`src/rtl/hazard_ctrl.sv`:
```
// hazard_ctrl: pipeline hazard unit covering load-use bubbles, taken-branch flushes and data-memory waits.
// Control outputs are combinational from the FSM state; counters and the timeout flag are registered.
module hazard_ctrl #(
  parameter int TIMEOUT = 64,
  parameter int CNT_W   = 16
) (
  input  logic             clk_i,
  input  logic             rst_i,
  input  logic [4:0]       IFID_rsaddr_i,
  input  logic [4:0]       IFID_rtaddr_i,
  input  logic             IDEX_memread_i,
  input  logic [4:0]       IDEX_rtaddr_i,
  input  logic             branch_taken_i,
  input  logic             dmem_req_i,
  input  logic             dmem_ack_i,
  output logic             pc_write_o,
  output logic             ifid_write_o,
  output logic             idex_bubble_o,
  output logic             ifid_flush_o,
  output logic             pipe_stall_o,
  output logic             err_o,
  output logic [CNT_W-1:0] stall_cnt_o,
  output logic [CNT_W-1:0] bubble_cnt_o
);

  typedef enum logic {RUN = 1'b0, MEM_WAIT = 1'b1} state_t;

  localparam logic [7:0]       WAIT_LAST = 8'(TIMEOUT - 1);
  localparam logic [CNT_W-1:0] CNT_ONE   = CNT_W'(1);

  state_t           state_reg, state_next;
  logic [7:0]       wait_reg, wait_next;
  logic             err_reg, err_set;
  logic [CNT_W-1:0] stall_cnt_reg, bubble_cnt_reg;
  logic             lu, miss, hold_mem, id_eval;

  always_comb begin
    lu = IDEX_memread_i && (IDEX_rtaddr_i != 5'd0) &&
         ((IDEX_rtaddr_i == IFID_rsaddr_i) || (IDEX_rtaddr_i == IFID_rtaddr_i));
    miss = dmem_req_i && !dmem_ack_i;
  end

  // hold_mem freezes the whole pipe; id_eval lets ID-stage hazards (load-use, branch) act.
  always_comb begin
    pc_write_o    = 1'b1;
    ifid_write_o  = 1'b1;
    idex_bubble_o = 1'b0;
    ifid_flush_o  = 1'b0;
    pipe_stall_o  = 1'b0;
    state_next    = state_reg;
    wait_next     = wait_reg;
    err_set       = 1'b0;
    hold_mem      = 1'b0;
    id_eval       = 1'b0;

    if (rst_i) begin
      pc_write_o   = 1'b0;
      ifid_write_o = 1'b0;
      state_next   = RUN;
      wait_next    = 8'd0;
    end else begin
      case (state_reg)
        RUN: begin
          if (miss) begin
            hold_mem   = 1'b1;
            state_next = MEM_WAIT;
            wait_next  = 8'd0;
          end else begin
            id_eval = 1'b1;
          end
        end
        MEM_WAIT: begin
          if (dmem_ack_i) begin
            id_eval    = 1'b1;
            state_next = RUN;
          end else begin
            hold_mem = 1'b1;
            if (wait_reg == WAIT_LAST) begin
              err_set    = 1'b1;
              state_next = RUN;
            end else begin
              wait_next = wait_reg + 8'd1;
            end
          end
        end
        default: state_next = RUN;
      endcase

      if (hold_mem) begin
        pc_write_o   = 1'b0;
        ifid_write_o = 1'b0;
        pipe_stall_o = 1'b1;
      end else if (id_eval) begin
        if (lu) begin
          pc_write_o    = 1'b0;
          ifid_write_o  = 1'b0;
          idex_bubble_o = 1'b1;
        end else if (branch_taken_i) begin
          ifid_flush_o = 1'b1;
        end
      end
    end
  end

  always_ff @(posedge clk_i) begin
    if (rst_i) begin
      state_reg      <= RUN;
      wait_reg       <= 8'd0;
      err_reg        <= 1'b0;
      stall_cnt_reg  <= '0;
      bubble_cnt_reg <= '0;
    end else begin
      state_reg <= state_next;
      wait_reg  <= wait_next;
      if (err_set) begin
        err_reg <= 1'b1;
      end
      // Counters saturate at all-ones rather than wrapping.
      if (!pc_write_o && (stall_cnt_reg != '1)) begin
        stall_cnt_reg <= stall_cnt_reg + CNT_ONE;
      end
      if (idex_bubble_o && (bubble_cnt_reg != '1)) begin
        bubble_cnt_reg <= bubble_cnt_reg + CNT_ONE;
      end
    end
  end

  assign err_o        = err_reg;
  assign stall_cnt_o  = stall_cnt_reg;
  assign bubble_cnt_o = bubble_cnt_reg;

endmodule

```
`config.mk`:
```
export PLATFORM = asap7
export DESIGN_NAME = hazard_ctrl
export DESIGN_NICKNAME = d
export VERILOG_FILES = /design/src/rtl/hazard_ctrl.sv
export SDC_FILE = /design/constraint.sdc
export NUM_CORES = 1
export LEC_CHECK = 0
export ABC_AREA = 1
export BUFFER_PORTS_ARGS = -buffer_cell BUFx2_ASAP7_75t_R
export CAP_MARGIN = 10
export CORE_MARGIN = 1
export CORE_UTILIZATION = 58
export CORNER = TC
export DETAILED_ROUTE_END_ITERATION = 16
export PLACE_DENSITY = 0.83
export SLEW_MARGIN = 20
export SYNTH_ARGS = -nofsm -noshare
export SYNTH_HDL_FRONTEND = slang
export SYNTH_SLANG_ARGS = --single-unit
export TNS_END_PERCENT = 50
```
`constraint.sdc`:
```
# times in ps, capacitances in fF
create_clock -name clk_i -period 350 [get_ports clk_i]
set_input_delay 35 -clock clk_i [delete_from_list [all_inputs] [get_ports clk_i]]
set_output_delay 35 -clock clk_i [all_outputs]
set_load 2 [all_outputs]
```
# After elaboration in Yosys (flattened, before gate mapping)

Cells that the tools add are included.

Register bits after elaboration: 42
Input port bits: 21
Output and inout port bits: 38
Word-level logic and storage cells: 61

$add $sub $neg: 3
Equality and inequality tests: 8
Muxes and demuxes: 34
Bitwise operators: 1
Reduce and logical (&&, ||, !) cells: 10

Operators with widths:

| operator              | count |
|---|---|
| $add 16x1->16 const B | 2 |
| $ne 16x16->1 const B  | 2 |
| $mux 1                | 27 |
| $mux 8                | 3 |
| $pmux 8 s2            | 1 |
| $eq 5x5->1            | 2 |
| $add 8x1->8 const B   | 1 |
| $eq 8x6->1 const B    | 1 |
| $ne 2x2->1 const B    | 3 |
| $pmux 1 s2            | 3 |
| $logic_and 1x1->1     | 5 |
| $reduce_bool 5->1     | 1 |
| $reduce_and 3->1      | 1 |
| $logic_not 1->1       | 2 |
| $logic_or 1x1->1      | 1 |
| $not 1->1             | 1 |

# Depth between registers and ports, before layout

Gate-level depths: netlist (run 1).

Depth after elaboration: 10
Mapped depth: 10
Gate-level depth less buffers: 9

# Least setup slack after synthesis (run 1)

Ideal clock, no wire load.

Path type: register to output
Start point: register state_reg
End point: output port pc_write_o
Data arrival time: 274.2 ps
Required time: 315.0 ps
Slack: 40.8 ps
Cell stages (with the launch flop): 8
Path buffers: 2
Cells stage by stage: DFFHQNx1 > INVx2 > OA21x2 > NOR2x1 > INVx1 > NOR2x1 > BUFx2 > BUFx2

Word-level cells in the longest chain between the ends: 6
Elaborated cells on any way between the ends: 8
Those cells by class: mux: 7; bitwise: 1

Ends and longest elaborated chain:

| element                | RTL line | text |
|---|---|---|
| from (decl)            | 31       | `state_t state_reg, state_next;` |
| from (signal assigned) | 113      | `state_reg <= state_next;` |
| $not 1->1              | -        |  |
| $pmux 1 s2             | 62       | `case (state_reg)` |
| $mux 1                 | 56       | `if (rst_i) begin` |
| $mux 1                 | -        |  |
| $mux 1 * (2 in series) | -        |  |
| to (decl)              | 16       | `output logic pc_write_o,` |

Every way passes the cells marked *; elsewhere a longest branch is shown, timed or not. The select of a mux whose other input is x is not followed.

# Worst setup path in the final report (run 1)

Start point: register state_reg
End point: output port pc_write_o

Word-level cells in the longest chain between the ends: 6
Elaborated cells on any way between the ends: 8
Those cells by class: mux: 7; bitwise: 1

Ends and longest elaborated chain:

| element    | RTL line | text |
|---|---|---|
| $not 1->1  | -        |  |
| $pmux 1 s2 | 62       |  |
| $mux 1     | 56       |  |
| $mux 1     | 93       | `end else if (id_eval) begin` |
| $mux 1 *   | 89       | `if (hold_mem) begin` |
| $mux 1 *   | 56       |  |

Marked as above.

==> flow_summary.ini, run 1 <==
[drt]
m4_length_um = 63
wl_per_cell_um = 1.53
m3_length_um = 383
route.detailed.drc = 0
first_pass_iters = 3
antenna_left = 0
wl_m2_um = 294
drt_iter0_drc = 46
drt-total-wl_um = 760
avgViaCountPerCell = 6.13
vias = 3040

[timing]
setup-violations-final = 0
drv_slew = 0
tns_ps = 0
fmax_mhz = 3010
tightest_slew_ps = 162
finalHoldViolations = 0
slew_headroom = 0.493
finalCritPeriodShare = 0.948
finClkSkew_ps = 5.72
period_minus_slack_ps = 332
rsz0062_at_grt = false

[synth]
yosys.area.top_type = DFFHQNx1
synth-seq-area-share = 0.266
synth_comb_area_leader = simple AND/OR/NAND/NOR gates
synth_area_leaders = DFFHQNx1 27%, AOI21x1 11%, OAI21x1 9.4%, XOR2x2 8.0%, NOR2x1 7.4%
avgSynthCellArea_um2 = 0.125
synth_compound_area_frac = 0.235
syn_inst = 367
synthAdderAreaFrac = 0
syn_area_um2 = 46.0
synth_seq_cells = 42
syn_nets = 388
yosys_warnings = 1
synth_cell_types = 26
synthSimpleGateAreaFrac = 0.310
synth_xor_xnor_area_share = 0.105
synth_top_area_frac = 0.266

[worst_setup_path]
crit_fanout = 10
cp.arrival_ps = 297
start_kind = flip-flop
rr_worst_depth = 9
r2r_setup_slack_ps = 21
end_kind = primary output
r2r-end = bubble_cnt_o[9]
required_ps = 315
timing.rr.start = bubble_cnt_o[0]
crit_start = state_reg
path_class = reg -> out

[floorplan]
io-pin-count = 59
die_w_um = 10.9
die_y_um = 10.9
core_um2 = 76.5
dieArea_um2 = 119
start_util = 0.601
rows = 32

[finish]
diodes = 0
layout.cells.non_filler = 496
areaGrowthSynthToFinish_pct = 15.4
fill_cells = 416
final_nets = 452
final_layout_size_suffix_gt1_frac = 0.368
final_area_um2 = 53.0
fin_util = 0.693

[clock_network]
cts_max_path_buffers = 2
clkTransAtPathRegs_ps = 39
insertion_delay_ps = 56
cts_buffers = 5
cts_sinks = 42
cts_tree = built
root_buffer = BUFx2
htreeDepth = 2

[power_and_ir_drop]
p_switching_uw = 76.9
combPwrFrac = 0.161
peakVddDrop_mv = 2.15
power.density_nw_per_um2 = 5230
power.total_uw = 278
leakagePower_uw = 0.0487
power_frac_clock = 0.319
switching_share = 0.277
p_int_uw = 201
pwr-share-seq = 0.520

[status]
status = finished, final reports clean

[global_routing]
grt.busiest_layer = M2
track_usage = 0.0822
grtUsagem3 = 0.169
grt_util_m2 = 0.173
grt_pass1_vias = 3077
grt_max_degree = 39
grtUsagem4 = 0.0334
grt-ovfl-total = 0
grt_pass1_wl_um = 1320

[placed_design]
place_area_um2 = 51.9
place_inst = 486
gp_congestion = 0.543
hpwlAfterDp_um = 596
io_buffers = 58

[job]
drv_cap = 0

[min_path]
hold_end = err_o
whs_path_depth = 4
holdCritStartpoint = dmem_ack_i
hold_class = in -> reg
[logic make-up (layout without fill, tap and decap cells)]
kind of cell,after synthesis,in the layout
simple gates,131,131
compound gates,95,95
xor+xnor,30,30
buf+inv,69,134
flops,42,42
[power by group through the flow]
stage               clock, uW  combinational, uW  sequential [uW]
CTS                      90.2               44.6              145
floorplan                   0               34.3              151
detailed placement          0               44.0              151
finish                   88.5               44.6              144
global placement            0               43.6              151
global route             93.4               46.7              144
[routing by layer]
layer  vias to the layer above  part of all wire
M2                        1616              0.39
M7                           -                 0
M1                        1282                 -
M6                           0                 0
M3                         111              0.50
M5                           0             0.025
M4                          31             0.083
[synth_stat cells, drive strengths merged]
library cell,number
AND2,12
AND3,4
AO21,3
AOI21,43
BUF,13
DFFHQN,42
INV,56
NAND2,49
NAND3,16
NOR2,42
NOR3,3
OA21,12
OAI21,37
OR3,3
OR4,2
XNOR2,7
XOR2,23
[worst max path at each step]
stage | endpoint | slack (ps) | depth (start not counted)
2_1_floorplan | pc_write_o | 41 | 7
3_3_place_gp | bubble_cnt_o[3] | 39 | 9
3_5_place_dp | bubble_cnt_o[0] | 30 | 9
4_1_cts | ifid_write_o | 0.7 | 6
5_1_grt | bubble_cnt_o[9] | 4 | 9
6_report | pc_write_o | 18 | 6
[final cells by class]
cell class	instances	area, um^2	share of cell area
clock inverter	1	0.0729	0.00137
clock buffer	7	0.773	0.0146
tap	64	1.87	0.0352
timing repair buffer	70	5.55	0.105
sequential	42	12.2	0.231
inverter	56	2.54	0.0478
multi-input combinational	256	30.0	0.565
[metrics by stage]
step	setup slack [ps]	hold slack, ps
after floorplan	40.8	47.4
after global placement	38.9	53.7
after detailed placement	29.5	53.7
after CTS	0.672	14.2
after global routing	3.98	13.6
final	18.3	15.8
[repair_timing]
action                     4_1_cts  5_1_grt
gates cloned                     0        0
setup endpoints to repair        3        3
hold buffers                     1        0
setup buffers                    0        1
hold endpoints to repair         1        0
resized for setup                2        0
[worst max-delay path: stages, from the launching register on]
cell and delay [ps]:
DFFHQNx1 64, INVx2 12, OA21x2 29, NOR2x1 22, INVx1 33, NOR2x2 39, BUFx2 35
[placed cells by master (no fill, tap or decap)]
| cell type | Yosys | layout |
|---|---|---|
| XOR2x2 | 23 | 23 |
| BUFx2 | 8 | 64 |
| NOR2x2 | 3 | 5 |
| BUFx3 | 2 | 6 |
| NAND2x1 | 33 | 33 |
| BUFx10 | 0 | 2 |
| AO21x1 | 3 | 3 |
| NAND2x2 | 16 | 16 |
| OA21x2 | 12 | 12 |
| BUFx6f | 2 | 5 |
| NAND3x1 | 15 | 15 |
| INVx2 | 2 | 2 |
| NAND3x2 | 1 | 1 |
| AND3x1 | 4 | 4 |
| OR4x1 | 2 | 2 |
| NOR2x1 | 39 | 37 |
| NOR3x2 | 1 | 1 |
| XNOR2x2 | 7 | 7 |
| OAI21x1 | 37 | 37 |
| INVx1 | 52 | 52 |
| NOR3x1 | 2 | 2 |
| DFFHQNx1 | 42 | 42 |
| INVx3 | 2 | 3 |
| OR3x1 | 3 | 3 |
| AOI21x1 | 43 | 43 |
| AND2x2 | 12 | 12 |
(Power assumes the default switching activity.)
==> run 2: changes to the inputs <==
--- a/config.mk
+++ b/config.mk
@@ -9,10 +9,10 @@
 export BUFFER_PORTS_ARGS = -buffer_cell BUFx2_ASAP7_75t_R
 export CAP_MARGIN = 10
 export CORE_MARGIN = 1
-export CORE_UTILIZATION = 58
+export CORE_UTILIZATION = 62
 export CORNER = TC
 export DETAILED_ROUTE_END_ITERATION = 16
-export PLACE_DENSITY = 0.83
+export PLACE_DENSITY = 0.88
 export SLEW_MARGIN = 20
 export SYNTH_ARGS = -nofsm -noshare
 export SYNTH_HDL_FRONTEND = slang
==> constraint.sdc (replaced) <==
# times in ps, capacitances in fF
create_clock -name clk_i -period 400 [get_ports clk_i]
set_input_delay 40 -clock clk_i [delete_from_list [all_inputs] [get_ports clk_i]]
set_output_delay 40 -clock clk_i [all_outputs]
set_load 2 [all_outputs]
==> flow_summary.ini, run 2 (synthesis results as in run 1) <==
[placed_design]
place_ws_ps = 80.6
place_area_um2 = 51.5
gp_congestion = 0.543
hpwlAfterDp_um = 591
place_inst = 482
io_buffers = 58

[global_routing]
grt-ovfl-total = 0
grt_pass1_vias = 3040
track_usage = 0.0838
grt_pass1_wl_um = 1260
grt_max_degree = 39

[timing]
slew_headroom = 0.476
finClkSkew_ps = 4.70
period_minus_slack_ps = 370
finalCritPeriodShare = 0.924
finalHoldViolations = 0
hold-worst-slack_ps = 7.26
drv_slew = 0
tightest_slew_ps = 168
setup_slack_ps = 30.4
tns_ps = 0
setup-violations-final = 0
rsz0062_at_grt = false
fmax_mhz = 2710

[drt]
drt-total-wl_um = 743
vias = 3038
first_pass_iters = 2
drt_iter0_drc = 32
route.detailed.drc = 0
avgViaCountPerCell = 6.20
wl_per_cell_um = 1.52
antenna_left = 0

[clock_network]
cts_hold_buffers = 0
cts_sinks = 42
clkTransAtPathRegs_ps = 40
insertion_delay_ps = 55
cts_resized = 0
htreeDepth = 2
cts_tree = built
cts_buffers = 5
postCtsSetupRepairBufs = 0
root_buffer = BUFx2
cts_max_path_buffers = 2

[worst_setup_path]
required_ps = 360
crit_fanout = 16
crit_start = state_reg
r2r-end = bubble_cnt_o[6]
r2r_setup_slack_ps = 73
cp.arrival_ps = 330
end_kind = primary output
timing.rr.start = bubble_cnt_o[0]
rr_worst_depth = 9
start_kind = flip-flop
path_class = reg -> out

[power_and_ir_drop]
peakVddDrop_mv = 1.96
power.density_nw_per_um2 = 4450
leakagePower_uw = 0.0471

[finish]
final_common_cell = BUFx2
final_area_um2 = 52.2
seqCellArea_um2 = 12.2
multi_input_area_um2 = 29.9
layout.cells.non_filler = 490
diodes = 0
final_layout_size_suffix_gt1_frac = 0.357
areaGrowthSynthToFinish_pct = 13.5
final_nets = 448
mostFrequentLayoutCells = 63 x BUFx2, 52 x INVx1, 43 x AOI21x1
fill_cells = 381

[status]
status = finished, final reports clean

[floorplan]
io-pin-count = 59
die_w_um = 10.6
core_um2 = 71.4
start_util = 0.644
rows = 31
die_y_um = 10.6
dieArea_um2 = 113

[min_path]
holdCritStartpoint = dmem_ack_i
hold_end = err_o
whs_path_depth = 3
hold_class = in -> reg

[job]
drv_cap = 0
## run 2: cell types whose count changed in the layout (fill, tap and decap cells not counted), moves of 2 or more
cell    delta
NOR2x2     -2
NOR2x1     +2
BUFx4f     +3
BUFx6f     -4
BUFx10     -2
## run 2: worst max-delay path, cell delays in order, from the launching register on
cell and delay [ps]:
DFFHQNx1 77, INVx2 26, OA21x2 35, NOR2x1 22, INVx1 27, NOR2x1 22, BUFx6f 33, BUFx2 30
## run 2: area by class of cell
cell class,count,area share
Multi-Input combinational cell,256,0.573
Sequential cell,42,0.235
Timing Repair Buffer,66,0.0956
Inverter,56,0.0486
Tap cell,62,0.0347
Clock buffer,8,0.0137
## run 2: report_power, final
group | switching, uW | leakage, uW | internal, uW
sequential | 1.74 | 0.00921 | 125
combinational | 22.3 | 0.0371 | 14.9
clock | 42.0 | 0.000750 | 26.3
## run 2: how the worst max path moves through the flow
stage                       to  cells after the start
2_1_floorplan       pc_write_o                      7
3_5_place_dp   bubble_cnt_o[3]                      9
5_1_grt             pc_write_o                      6
3_3_place_gp   bubble_cnt_o[2]                      9
6_report         idex_bubble_o                      7
4_1_cts          idex_bubble_o                      7
## run 2: routing by layer
metal | routed length [um] | vias up | part of all wire | track usage
M3 | 354 | 140 | 0.48 | 0.165
M6 | 0 | 0 | 0 | 0
M7 | 0 | - | 0 | 0
M2 | 288 | 1593 | 0.39 | 0.183
M5 | 22 | 0 | 0.030 | 0.0257
M4 | 78 | 31 | 0.10 | 0.0348
M1 | - | 1274 | - | -
## run 2: stage by stage
stage | total power, uW | utilization
finish | 232 | 0.731
global route | 238 | 0.731
CTS | 233 | 0.731
detailed placement | 170 | 0.720
global placement | 169 | 0.720
floorplan | 162 | -
